File: src/rtl/fifo_param_pkg.sv
// Shared types and defaults for the parameterised FIFO: control state encoding,
// default sizing constants and an elaboration-time power-of-two check.
package fifo_param_pkg;

    typedef enum logic [1:0] {
        EMPTY   = 2'b00,
        PARTIAL = 2'b01,
        FULL    = 2'b10
    } fifo_state_t;

    localparam int DEF_WS    = 8;
    localparam int DEF_DEPTH = 8;

    function automatic bit is_pow2(input int unsigned v);
        return (v >= 32'd2) && ((v & (v - 32'd1)) == 32'd0);
    endfunction

endpackage

File: src/rtl/fifo_param_regfile.sv
// Storage array for fifo_param: synchronous write port, combinational read by address.
// Contents are deliberately not reset; occupancy tracking makes stale words unreachable.
module regfile_param #(
    parameter int WS    = 8,
    parameter int DEPTH = 8
) (
    input  logic                     clk,
    input  logic                     we,
    input  logic [$clog2(DEPTH)-1:0] waddr,
    input  logic [WS-1:0]            wdata,
    input  logic [$clog2(DEPTH)-1:0] raddr,
    output logic [WS-1:0]            rdata
);

    logic [WS-1:0] mem_r [DEPTH];

    // Write port
    always_ff @(posedge clk) begin
        if (we) begin
            mem_r[waddr] <= wdata;
        end
    end

    assign rdata = mem_r[raddr];

endmodule

File: src/rtl/fifo_param.sv
// Single-clock FIFO with registered outputs, threshold flags and sticky error flags.
// Occupancy drives an EMPTY/PARTIAL/FULL control FSM that gates push/pop acceptance.
module fifo_param
    import fifo_param_pkg::*;
#(
    parameter int WS    = DEF_WS,
    parameter int DEPTH = DEF_DEPTH,
    parameter int AF_TH = DEPTH - 1,
    parameter int AE_TH = 1
) (
    input  logic                   clk,
    input  logic                   reset_fifo_n,
    input  logic                   flush,
    input  logic                   push,
    input  logic                   pop,
    input  logic                   clr_err,
    input  logic [WS-1:0]          DataIn,
    output logic [WS-1:0]          DataOut,
    output logic                   pndng,
    output logic                   full,
    output logic                   almost_full,
    output logic                   almost_empty,
    output logic [$clog2(DEPTH):0] count,
    output logic                   overflow,
    output logic                   underflow
);

    localparam int AW = $clog2(DEPTH);
    localparam int CW = AW + 1;

    if (!is_pow2(DEPTH)) begin : g_bad_depth
        $error("fifo_param: DEPTH must be a power of two and at least 2");
    end
    if ((AF_TH < 0) || (AF_TH > DEPTH) || (AE_TH < 0) || (AE_TH > DEPTH)) begin : g_bad_th
        $error("fifo_param: AF_TH and AE_TH must lie within 0..DEPTH");
    end

    fifo_state_t   state_r, state_nx_s;
    logic [AW-1:0] wp_r, rp_r, wp_nx_s, rp_nx_s;
    logic [CW-1:0] count_nx_s;
    logic [WS-1:0] rdata_s, dout_nx_s;
    logic          do_push_s, do_pop_s, ovf_evt_s, udf_evt_s;
    logic          ovf_nx_s, udf_nx_s;

    regfile_param #(
        .WS    (WS),
        .DEPTH (DEPTH)
    ) u_regfile (
        .clk   (clk),
        .we    (do_push_s),
        .waddr (wp_r),
        .wdata (DataIn),
        .raddr (rp_r),
        .rdata (rdata_s)
    );

    // Acceptance, pointer/count update and FSM next state
    always_comb begin
        do_push_s  = 1'b0;
        do_pop_s   = 1'b0;
        ovf_evt_s  = 1'b0;
        udf_evt_s  = 1'b0;
        state_nx_s = state_r;
        wp_nx_s    = wp_r;
        rp_nx_s    = rp_r;
        count_nx_s = count;
        if (flush) begin
            state_nx_s = EMPTY;
            wp_nx_s    = {AW{1'b0}};
            rp_nx_s    = {AW{1'b0}};
            count_nx_s = {CW{1'b0}};
        end else begin
            // A pop frees a slot in the same edge, so a full FIFO still takes push+pop
            do_pop_s  = pop && (state_r != EMPTY);
            do_push_s = push && ((state_r != FULL) || pop);
            ovf_evt_s = push && !do_push_s;
            udf_evt_s = pop && !do_pop_s;
            if (do_push_s) begin
                wp_nx_s = wp_r + AW'(1);
            end else begin
                wp_nx_s = wp_r;
            end
            if (do_pop_s) begin
                rp_nx_s = rp_r + AW'(1);
            end else begin
                rp_nx_s = rp_r;
            end
            case ({do_push_s, do_pop_s})
                2'b10:   count_nx_s = count + CW'(1);
                2'b01:   count_nx_s = count - CW'(1);
                default: count_nx_s = count;
            endcase
            case (state_r)
                EMPTY: begin
                    if (do_push_s) begin
                        state_nx_s = PARTIAL;
                    end else begin
                        state_nx_s = EMPTY;
                    end
                end
                PARTIAL: begin
                    if (count_nx_s == CW'(DEPTH)) begin
                        state_nx_s = FULL;
                    end else if (count_nx_s == {CW{1'b0}}) begin
                        state_nx_s = EMPTY;
                    end else begin
                        state_nx_s = PARTIAL;
                    end
                end
                FULL: begin
                    if (do_pop_s && !do_push_s) begin
                        state_nx_s = PARTIAL;
                    end else begin
                        state_nx_s = FULL;
                    end
                end
                default: state_nx_s = EMPTY;
            endcase
        end
        ovf_nx_s  = (overflow && !clr_err) || ovf_evt_s;
        udf_nx_s  = (underflow && !clr_err) || udf_evt_s;
        dout_nx_s = do_pop_s ? rdata_s : DataOut;
    end

    // State, pointer and output registers
    always_ff @(posedge clk) begin
        if (!reset_fifo_n) begin
            state_r      <= EMPTY;
            wp_r         <= {AW{1'b0}};
            rp_r         <= {AW{1'b0}};
            count        <= {CW{1'b0}};
            DataOut      <= {WS{1'b0}};
            pndng        <= 1'b0;
            full         <= 1'b0;
            almost_full  <= 1'b0;
            almost_empty <= 1'b1;
            overflow     <= 1'b0;
            underflow    <= 1'b0;
        end else begin
            state_r      <= state_nx_s;
            wp_r         <= wp_nx_s;
            rp_r         <= rp_nx_s;
            count        <= count_nx_s;
            DataOut      <= dout_nx_s;
            pndng        <= (count_nx_s != {CW{1'b0}});
            full         <= (count_nx_s == CW'(DEPTH));
            almost_full  <= (count_nx_s >= CW'(AF_TH));
            almost_empty <= (count_nx_s <= CW'(AE_TH));
            overflow     <= ovf_nx_s;
            underflow    <= udf_nx_s;
        end
    end

endmodule

File: config.mk
export PLATFORM = asap7
export DESIGN_NAME = fifo_param
export DESIGN_NICKNAME = d
export VERILOG_FILES = /design/src/rtl/fifo_param_pkg.sv /design/src/rtl/fifo_param_regfile.sv /design/src/rtl/fifo_param.sv
export SDC_FILE = /design/constraint.sdc
export NUM_CORES = 1
export LEC_CHECK = 0
export BUFFER_PORTS_ARGS = -buffer_cell BUFx2_ASAP7_75t_R
export CAP_MARGIN = 10
export CORE_UTILIZATION = 55
export CORNER = TC
export DETAILED_ROUTE_END_ITERATION = 16
export PLACE_DENSITY = 0.78
export SLEW_MARGIN = 40
export SYNTH_ARGS = -nofsm -noshare
export SYNTH_HDL_FRONTEND = slang
export SYNTH_SLANG_ARGS = --single-unit
File: constraint.sdc
# times in ps, capacitances in fF
create_clock -name clk -period 330 [get_ports clk]
set_input_delay 16.5 -clock clk [delete_from_list [all_inputs] [get_ports clk]]
set_output_delay 16.5 -clock clk [all_outputs]
set_load 5 [all_outputs]
==> summary.txt, run 1 <==
Yosys
  – Post-Syn Area: 64.2 um2
  – Synth cell types: 33
  – Post-synth top area cell: DFFHQNx1
  – Synth async-reset ratio: 0%
  – Top cells by count, synth: NAND2x1, DFFHQNx1, INVx1
  – Syn avg cell area: 0.129 um2
  – Register area share after synthesis: 40.9%
  – Syn nets: 512
  – Syn Inst Count: 497
  – Count leader, synth: NAND2x1
  – Top post-synthesis cells by area: DFFHQNx1, NAND2x1, OA21x2, OA211x2, INVx1
  – Ys Warns: 1
  – Top cell type's share of synthesized area: a little over 40%
  – Post-synthesis register bit count: 90
  – Top_reg_cell synth: DFFHQNx1

Global routing
  – Global-route wire length before repair: 1750 um
  – Vias in the first global route: approximately 3900
  – Tot GR Track Use: 8.15%
  – GR Overflow Total: 0
  – Largest net degree at the start of global routing: 68

Power
  – Clk pwr share: 27.8%
  – Cell internal pwr: around 0.50 mW
  – Sequential Power Share: a little under three fifths
  – Pwr Density: approximately 9600 nW/um2
  – Sw frac: around a quarter
  – Net switching power: around 0.17 mW
  – Logic gate share of total power: approximately 16%
  – Max IR drop VDD: 3.97 mV
  – P_leak: 65.0 nW

Critical path
  – Most frequent cell on the critical path: NAND2x1
  – Arrival @ worst endpoint: just under 400 ps
  – Worst setup EP type: register
  – CP cell instances: NAND2x1 > NAND2x1 > FAx1 > AND3x1 > AO21x1 > AND2x2 > AO221x2 > AND2x4 > OR4x2
  – Max stage delay on crit path: 66 ps
  – Buf+Inv Stages, Crit Path: 0
  – Crit Path Class: reg -> reg
  – Critical Path Source Type: register
  – CP top delay family: simple AND/OR/NAND/NOR gates
  – Critical Path Slowest Stage Cell: FAx1
  – Required @ worst endpoint: 390 ps
  – Worst-path fanout max: 4

Timing
  – Fin. Hold Viols: 0
  – Unrepaired setup endpoints after global routing: yes
  – Final WS setup: -7.50 ps
  – Slew Limit Headroom: slightly below 60%
  – Period utilization: 102%
  – Worst Max-Slew Pin Slew: between 100 and 150 ps
  – Slew Limit Fails: 0
  – Tmin final: approximately 340 ps
  – Min Hold Slack: approximately 2.4 ps
  – Max frequency: about 3000 MHz
  – Setup TNS: -15.1 ps
  – Final worst clock skew: around 3.5 ps
  – Final setup vio count: 3

Routing
  – Post-route DRC: 0
  – ANT nets after route: 0
  – DRT Wirelength: ~1100 um
  – DR iter-0 viols: slightly above 90
  – Post-DR wirelength/cell: between 1.5 and 2 um
  – TritonRoute pass-1 iters: 3
  – Via-per-instance ratio: 6.64
  – DR vias: 4199

Clocking
  – Longest Clk Path Bufs: 2
  – Clk sink count: 90
  – Clock transition at path regs: ~25 ps
  – CTS tree: done
  – CTS root buffer: BUFx4
  – Htree depth: 3
  – TritonCTS Buffers: 9
  – Clock Latency Late Sink: roughly 64 ps

Worst hold path
  – Worst Hold Class: in -> reg

Place
  – Hpwl dp: roughly 690 um
  – Placer Congestion: between 0.5 and 0.6
  – Port bufs: 31

Final layout
  – Register area: approximately 26 um2
  – Layout cell share with drive strength beyond 1: a little under two fifths
  – Net count reported at finish: roughly 560
  – Number of fill cells: 602
  – Finished Core Util: between 60% and 70%
  – Multi-input gate area: between 30 and 40 um2
  – Area delta synth->final: 8.61%
  – Ant diodes: 0

Outcome
  – Status: finished, violations left
  – Failing checks: setup timing

Job
  – Max cap viols: 0

Floorplanning
  – Initial core utilization: between 50% and 60%
  – Core ar.: about 110 um2
  – Top-Level Pins: 32
  – Chip height: approximately 13 um
  – Number of core rows: 39
  – Die X: roughly 13 um
  – Die ar.: ~160 um2
## through the flow
| stage | std cells | total power, mW | cell area (um2) | setup slack (ps) |
|---|---|---|---|---|
| after detailed placement | 589 | 0.490 | 66.0 | -18.8 |
| final | 632 | 0.668 | 69.7 | -7.50 |
| after floorplan | 497 | 0.476 | 64.2 | -30.2 |
| after global placement | 589 | 0.488 | 66.0 | -7.21 |
| after CTS | 628 | 0.669 | 69.4 | -9.74 |
| after global routing | 632 | 0.685 | 69.7 | -17.0 |
## final cells by class
class	instances	share of cell area [%]
clock inverters	1	0.105
inverters	61	4.02
multi-input cells	312	44.2
flip-flops and latches	90	37.7
repair buffers	75	8.47
well taps	78	3.26
clock buffers	15	2.26
## worst reg2reg max path: cells and delay by family, from the launching register on
family,cells,stage delay [ps]
simple gates,6,146
fa+ha+maj,1,66
compound gates,2,65
flops,1,58
## what timing repair did
item	in CTS	in global routing
endpoints found under the setup margin	3	5
hold endpoints to repair	74	7
cloned	0	0
pin swaps	6	2
gates resized for setup	1	1
hold buffers	20	4
setup buffers	3	0
## cells by family (layout without fill, tap and decap cells)
group                      after synthesis  in the layout  share of synthesized area (%)
buffers and inverters                   95            152                           11.1
adders and majority gates                1              1                          0.318
AOI/OAI and AO/OA                      122            122                           19.8
xor gates and xnor gates                 7              7                           1.77
DFF                                     90             90                           40.9
and+or+nand+nor                        182            182                           26.1
## state kept, by name (all words and copies together), names as in the netlist, 2 cells and up
name / count
count: 4
DataOut: 8
u_regfile.mem_r: 64
wp_r: 3
state_r: 2
rp_r: 3
## cells in the final DEF, fill, tap and decap left out, types with 2 or more instances in the layout
master / instances
OR3x1: 25
BUFx6f: 2
BUFx3: 17
AO21x1: 28
AND2x2: 10
NOR3x1: 2
OA211x2: 34
NOR2x1: 21
XOR2x2: 3
AND5x2: 2
DFFHQNx1: 89
OR4x1: 3
BUFx2: 58
NAND2x1: 95
INVx3: 2
XNOR2x2: 3
AND3x1: 15
OA21x2: 51
AND2x4: 2
BUFx4f: 3
INVx1: 59
BUFx4: 9
AO32x1: 6
OR2x2: 3
## path summary, 6_finish.rpt
kind	startpoint	to	slack, ps	cells past startpoint
max	state_r[0]	pndng	-7	9
min	DataIn[6]	u_regfile.mem_r[0][6]	2	3
max reg2reg	state_r[0]	pndng	-7	9
min reg2reg	u_regfile.mem_r[7][4]	u_regfile.mem_r[7][4]	65	2
## power groups by stage
| stage | sequential (mW) | clock (mW) | combinational, mW |
|---|---|---|---|
| 6_report | 0.376 | 0.185 | 0.106 |
| 3_3_place_gp | 0.389 | 0 | 0.0995 |
| 3_5_place_dp | 0.389 | 0 | 0.101 |
| 2_1_floorplan | 0.387 | 0 | 0.0895 |
| 4_1_cts | 0.376 | 0.187 | 0.106 |
| 5_1_grt | 0.378 | 0.196 | 0.112 |
## per-layer routing
metal	wire (um)	track usage (%)	vias up	part of all wire, %
M7	0	0	-	0
M5	27	2.46	0	2.5
M3	507	16.1	187	48
M6	0	0	0	0
M2	455	19.3	2248	43
M4	76	1.85	34	7.1
M1	-	-	1730	-
No activity file was read; power rests on OpenSTA's default activity.
==> inputs of run 2 (changes only) <==
--- a/config.mk
+++ b/config.mk
@@ -7,2 +7,3 @@
 export LEC_CHECK = 0
+export ABC_AREA = 1
 export BUFFER_PORTS_ARGS = -buffer_cell BUFx2_ASAP7_75t_R
==> constraint.sdc (replaced) <==
# times in ps, capacitances in fF
create_clock -name clk -period 330 [get_ports clk]
set_input_delay 33 -clock clk [delete_from_list [all_inputs] [get_ports clk]]
set_output_delay 33 -clock clk [all_outputs]
set_load 5 [all_outputs]
==> run 2 against run 1 <==
Compared with the run above: critical endpoint is now u_regfile.mem_r[5][4]; largest cell class unchanged; largest power group unchanged; the flow now finishes without violations; sequential share of layout area grew 0.55 points; clock skew up 1.8 ps; sequential power increased by 3%; critical path depth is the same; via count shrank 4.5%.
==> summary.txt, run 2 <==
Clocking
  – Clock transition at path regs: about 29 ps
  – TritonCTS Buffers: 9
  – Clk sink count: 90
  – Clock Latency Late Sink: 67 ps
  – Htree depth: 3
  – CTS tree: done
  – Post-cts repair resize count: 0
  – Longest Clk Path Bufs: 2
  – CTS root buffer: BUFx4

Power
  – Clk pwr share: between 30% and 40%
  – Logic gate share of total power: between 10% and 20%
  – Max IR drop VDD: approximately 5.4 mV
  – Sequential Power Share: a little over half
  – Net switching power: just under 0.2 mW
  – Sw frac: 26.4%
  – Cell internal pwr: 0.549 mW
  – Pwr Density: between 10000 and 15000 nW/um2
  – P_leak: ~62 nW
  – Final total power: 0.747 mW

Yosys
  – Register area share after synthesis: 41.7%
  – Synth cell types: 32
  – Post-synthesis adder-cell area fraction: less than 1%
  – Syn avg cell area: between 0.1 and 0.15 um2
  – Top post-synthesis cells by area: DFFHQNx1, AO21x1, NOR2x1, OA21x2, AOI21x1
  – Syn nets: around 500
  – Largest family of logic cells by synthesized area: compound AO/OA/AOI/OAI gates
  – Compound-Gate Fraction of Synth Area: 28.0%
  – Count leader, synth: DFFHQNx1
  – Post-synthesis xor/xnor area fraction: less than 1%
  – Top_reg_cell synth: DFFHQNx1
  – Top cell type's share of synthesized area: between 40% and 50%
  – Top cells by count, synth: DFFHQNx1, AO21x1, NOR2x1
  – Syn Inst Count: 480
  – Post-synth top area cell: DFFHQNx1
  – Ys Warns: 1
  – Simple-Gate Fraction of Synth Area: about a fifth
  – Synth async-reset ratio: 0%
  – Post-synthesis register bit count: 90
  – Post-Syn Area: roughly 63 um2

Timing
  – Tmin final: between 300 and 400 ps
  – Max frequency: about 3300 MHz
  – Min Hold Slack: 4.70 ps
  – Slew Limit Headroom: just under 60%
  – Fin. Hold Viols: 0
  – Period utilization: between 90% and 100%
  – Slew Limit Fails: 0
  – Unrepaired setup endpoints after global routing: no
  – Setup TNS: 0 ps
  – Final worst clock skew: about 5.4 ps
  – Final setup vio count: 0
  – Worst Max-Slew Pin Slew: ~130 ps

Final layout
  – Number of fill cells: ~570
  – Area delta synth->final: 9.23%
  – Register area: ~26 um2
  – Largest register by flop count: u_regfile.mem_r
  – Layout cell share with drive strength beyond 1: roughly a quarter
  – Commonest non-fill, non-tap cell in the layout: DFFHQNx1
  – Top Registers: u_regfile.mem_r x64, DataOut x8, count x4
  – Net count reported at finish: around 540
  – Finished Core Util: about three fifths
  – Most frequent cells in the layout: DFFHQNx1, AO21x1, NOR2x1
  – Ant diodes: 0
  – Multi-input gate area: around 31 um2
  – Max reg flops: 64

Place
  – Hpwl dp: 746 um
  – Port bufs: 31
  – Placer Congestion: around 0.55

Critical path
  – RR Endpoint: u_regfile.mem_r[5][4]
  – Max stage delay on crit path: 58 ps
  – Critical Path Source Type: register
  – Flop2flop setup slack: about 25 ps
  – Required @ worst endpoint: between 300 and 400 ps
  – Worst-path fanout max: 16
  – Critical Path Slowest Stage Cell: DFFHQNx1
  – CP cell instances: BUFx3 > INVx3 > NOR2x2 > AOI21x1 > NAND2x2 > OR4x1 > BUFx3 > NAND2x1 > OA21x2
  – WP depth: 9
  – Worst setup EP type: register
  – CP top delay family: simple AND/OR/NAND/NOR gates
  – CP Capture Point: u_regfile.mem_r[5][4]
  – Crit path from: state_r[0]
  – Crit Path Class: reg -> reg
  – Critical R2R Launch: state_r[0]
  – Buf+Inv Stages, Crit Path: 3
  – Arrival @ worst endpoint: ~360 ps
  – Most frequent cell on the critical path: BUFx3
  – R2R depth: 9

Floorplanning
  – Number of core rows: 39
  – Core ar.: 112 um2
  – Top-Level Pins: 32
  – Die X: approximately 13 um
  – Die ar.: ~160 um2
  – Chip height: 12.7 um
  – Initial core utilization: ~56%

Global routing
  – Tot GR Track Use: roughly 8.4%
  – GR Overflow Total: 0
  – Vias in the first global route: 3726
  – Largest net degree at the start of global routing: 20
  – Global-route wire length before repair: around 1800 um

Job
  – Max cap viols: 0

Routing
  – DR iter-0 viols: 45
  – M3 Wirelength: about 520 um
  – Via-per-instance ratio: approximately 6.6
  – Post-route DRC: 0
  – TritonRoute pass-1 iters: 4
  – DRT M2 WL: ~440 um
  – ANT nets after route: 0
  – DR vias: ~4000
  – M4 Wirelength: 95 um
  – DRT Wirelength: 1070 um
  – Post-DR wirelength/cell: 1.78 um

Worst hold path
  – Hold depth: 3
  – Worst Hold Class: in -> reg

Outcome
  – Status: complete, no violations
==> run 2: final cells by class <==
| cell class | instances | share of cell area (%) |
|---|---|---|
| Timing Repair Buffer | 57 | 6.37 |
| Tap cell | 78 | 3.31 |
| Multi-Input combinational cell | 321 | 45.5 |
| Sequential cell | 90 | 38.2 |
| Clock inverter | 5 | 1.15 |
| Clock buffer | 11 | 2.61 |
| Inverter | 42 | 2.84 |
==> run 2: layer usage <==
layer | up-vias | track usage (%) | part of all wire, %
M1 | 1671 | - | -
M7 | - | 0 | 0
M4 | 23 | 2.58 | 8.8
M6 | 0 | 0 | 0
M5 | 0 | 1.93 | 1.7
M3 | 173 | 16.2 | 48
M2 | 2142 | 20.5 | 41
==> run 2: worst min-delay path by stage <==
stage                      start        end  slack [ps]
finish              reset_fifo_n  underflow           5
global route        reset_fifo_n  underflow           3
CTS                        flush      pndng         0.3
detailed placement  reset_fifo_n  underflow          62
global placement    reset_fifo_n   overflow          61
floorplan           reset_fifo_n   overflow          40
==> run 2: power groups by stage <==
stage                     combinational (mW)  sequential [mW]  clock [mW]
after floorplan                       0.0961            0.401           0
after global placement                 0.108            0.403           0
after detailed placement               0.109            0.403           0
after CTS                              0.112            0.390       0.248
after global routing                   0.117            0.391       0.257
final                                  0.111            0.389       0.246
==> run 2: through the flow <==
stage          worst slack (ps)  instances  cell area (um2)
6_report                   25.0        604             68.7
5_1_grt                    13.9        604             68.7
4_1_cts                    25.1        603             68.6
3_5_place_dp               25.5        577             65.3
3_3_place_gp               33.9        577             65.3
2_1_floorplan             0.146        480             62.9
==> run 2: timing repair <==
item	4_1_cts	5_1_grt
hold buffers	10	1
endpoints found under the hold margin	64	1
setup buffers	0	0
==> run 2: tightest hold or removal path, stage by stage <==
cell,delay (ps)
BUFx2,15
BUFx2,20
AND2x2,20
==> run 2: cells by family (layout without fill, tap and decap cells) <==
logic type,count (synthesis),after routing
buffers and inverters,69,115
DFF,90,90
xor gates and xnor gates,1,1
adders and majority gates,1,1
AOI/OAI and AO/OA,177,177
and+or+nand+nor,142,142
==> inputs of run 3 (changes only) <==
RECOVER_POWER = 50   (was default)
==> run 3 against run 2 <==
Compared with the run above: combinational power about the same; final cell count unchanged; clock-buffer cell count is the same; largest power group unchanged; sequential power is essentially flat; via count increased by 0.52%; setup slack worse by 7.2 ps; highest routed layer unchanged; maximum frequency shrank 2.3%; utilization fell by 0.38 points.
==> summary.txt, run 3 (synthesis gave the netlist of run 2 again) <==
Outcome
  – Status: complete, no violations

Place
  – Hpwl dp: 746 um
  – Port bufs: 31
  – Placer Congestion: between 0.5 and 0.6
  – Area after DPL: between 60 and 70 um2

Final layout
  – Commonest non-fill, non-tap cell in the layout: DFFHQNx1
  – Top Registers: u_regfile.mem_r x64, DataOut x8, count x4
  – Most frequent cells in the layout: DFFHQNx1, AO21x1, NOR2x1
  – Max reg flops: 64
  – Area delta synth->final: 8.55%
  – Final instance area: 68.3 um2
  – Net count reported at finish: 536
  – Largest register by flop count: u_regfile.mem_r
  – Finished Core Util: a little over 60%
  – Layout cell share with drive strength beyond 1: 25.5%
  – Ant diodes: 0

Floorplanning
  – Die ar.: 161 um2
  – Top-Level Pins: 32
  – Chip height: around 13 um
  – Number of core rows: 39
  – Die X: approximately 13 um
  – Initial core utilization: a little under three fifths
  – Core ar.: 112 um2

Clocking
  – Clock transition at path regs: approximately 30 ps
  – CTS tree: done
  – Longest Clk Path Bufs: 2
  – Clk sink count: 90
  – Htree depth: 3
  – TritonCTS Buffers: 9
  – CTS root buffer: BUFx4
  – Clock Latency Late Sink: between 60 and 70 ps

Critical path
  – Worst-path fanout max: 5
  – Worst setup EP type: register
  – Arrival @ worst endpoint: ~360 ps
  – Critical Path Slowest Stage Cell: DFFHQNx1
  – Buf+Inv Stages, Crit Path: 2
  – Critical Path Source Type: register
  – Required @ worst endpoint: 382 ps
  – Max stage delay on crit path: 57 ps
  – Crit Path Class: reg -> reg
  – CP top delay family: simple AND/OR/NAND/NOR gates
  – CP cell instances: BUFx2 > INVx3 > NOR2x2 > AOI21x1 > NAND2x1 > NAND2x1 > AOI21x1 > NOR2x1 > AND2x2 > AO21x1

Routing
  – TritonRoute pass-1 iters: 4
  – Post-route DRC: 0
  – DRT Wirelength: roughly 1100 um
  – ANT nets after route: 0
  – DR vias: around 4000
  – Via-per-instance ratio: between 6 and 7
  – Post-DR wirelength/cell: around 1.8 um
  – DR iter-0 viols: 54

Worst hold path
  – Worst Hold Class: in -> reg

Timing
  – Max frequency: approximately 3200 MHz
  – Unrepaired setup endpoints after global routing: no
  – Setup TNS: 0 ps
  – Slew Limit Fails: 0
  – Slew Limit Headroom: between 50 and 60%
  – Worst Max-Slew Pin Slew: about 130 ps
  – Fin. Hold Viols: 0
  – Final setup vio count: 0
  – Period utilization: between 90% and 100%
  – Tmin final: approximately 310 ps
  – Final worst clock skew: 5.29 ps

Job
  – Max cap viols: 0

Power
  – P_leak: 61.4 nW
  – Pwr Density: between 10000 and 15000 nW/um2
  – Max IR drop VDD: around 5.4 mV

Global routing
  – Vias in the first global route: 3726
  – Tot GR Track Use: under 10%
  – GR Overflow Total: 0
  – Global-route wire length before repair: between 1500 and 2000 um
  – Largest net degree at the start of global routing: 20
run 3: timing repair:
action                    CTS  global route
hold buffers               10             1
setup buffers               0             0
hold endpoints to repair   64             1
resized for setup           0             0
run 3: report_power, final:
part	total [mW]	switching (mW)	internal [mW]
logic	0.111	0.0504	0.0602
clock network	0.246	0.125	0.120
registers	0.389	0.0213	0.368
total	0.746	0.197	0.549
run 3: final timing paths:
| path | from | end | slack (ps) | cells past startpoint |
|---|---|---|---|---|
| setup / recovery | state_r[0] | almost_full | 18 | 10 |
| hold / removal | reset_fifo_n | underflow | 5 | 3 |
| setup reg to reg | state_r[0] | almost_full | 18 | 10 |
| hold reg to reg | u_regfile.mem_r[7][3] | u_regfile.mem_r[7][3] | 64 | 2 |
run 3: per-stage QoR:
stage | cells | hold WS [ps] | worst slack, ps | total power [mW]
2_1_floorplan | 480 | 40.0 | 0.146 | 0.497
3_3_place_gp | 577 | 61.4 | 33.9 | 0.511
3_5_place_dp | 577 | 61.7 | 25.5 | 0.512
4_1_cts | 603 | 0.291 | 25.1 | 0.749
5_1_grt | 604 | 2.64 | 9.46 | 0.765
6_report | 604 | 4.72 | 17.8 | 0.746
run 3: area by class of cell:
class | instances | area, um2
inverters | 42 | 1.94
fillers | 578 | 43.8
flip-flops and latches | 90 | 26.2
repair buffers | 57 | 4.32
well taps | 78 | 2.27
clock buffers | 11 | 1.79
clock inverters | 5 | 0.787
multi-input cells | 321 | 30.9
run 3: worst reg2reg max path, stage delays in order, from the launching register on:
cell and delay (ps):
DFFHQNx1 57, BUFx2 32, INVx3 13, NOR2x2 14
AOI21x1 36, NAND2x1 35, NAND2x1 22, AOI21x1 19
NOR2x1 20, AND2x2 32, AO21x1 19
run 3: metal layers:
layer | track usage, % | wire, um | vias to the layer above
M3 | 16.2 | 518 | 181
M6 | 0 | 0 | 0
M1 | - | - | 1671
M5 | 1.93 | 18 | 0
M2 | 20.5 | 443 | 2155
M4 | 2.58 | 96 | 23
M7 | 0 | 0 | -
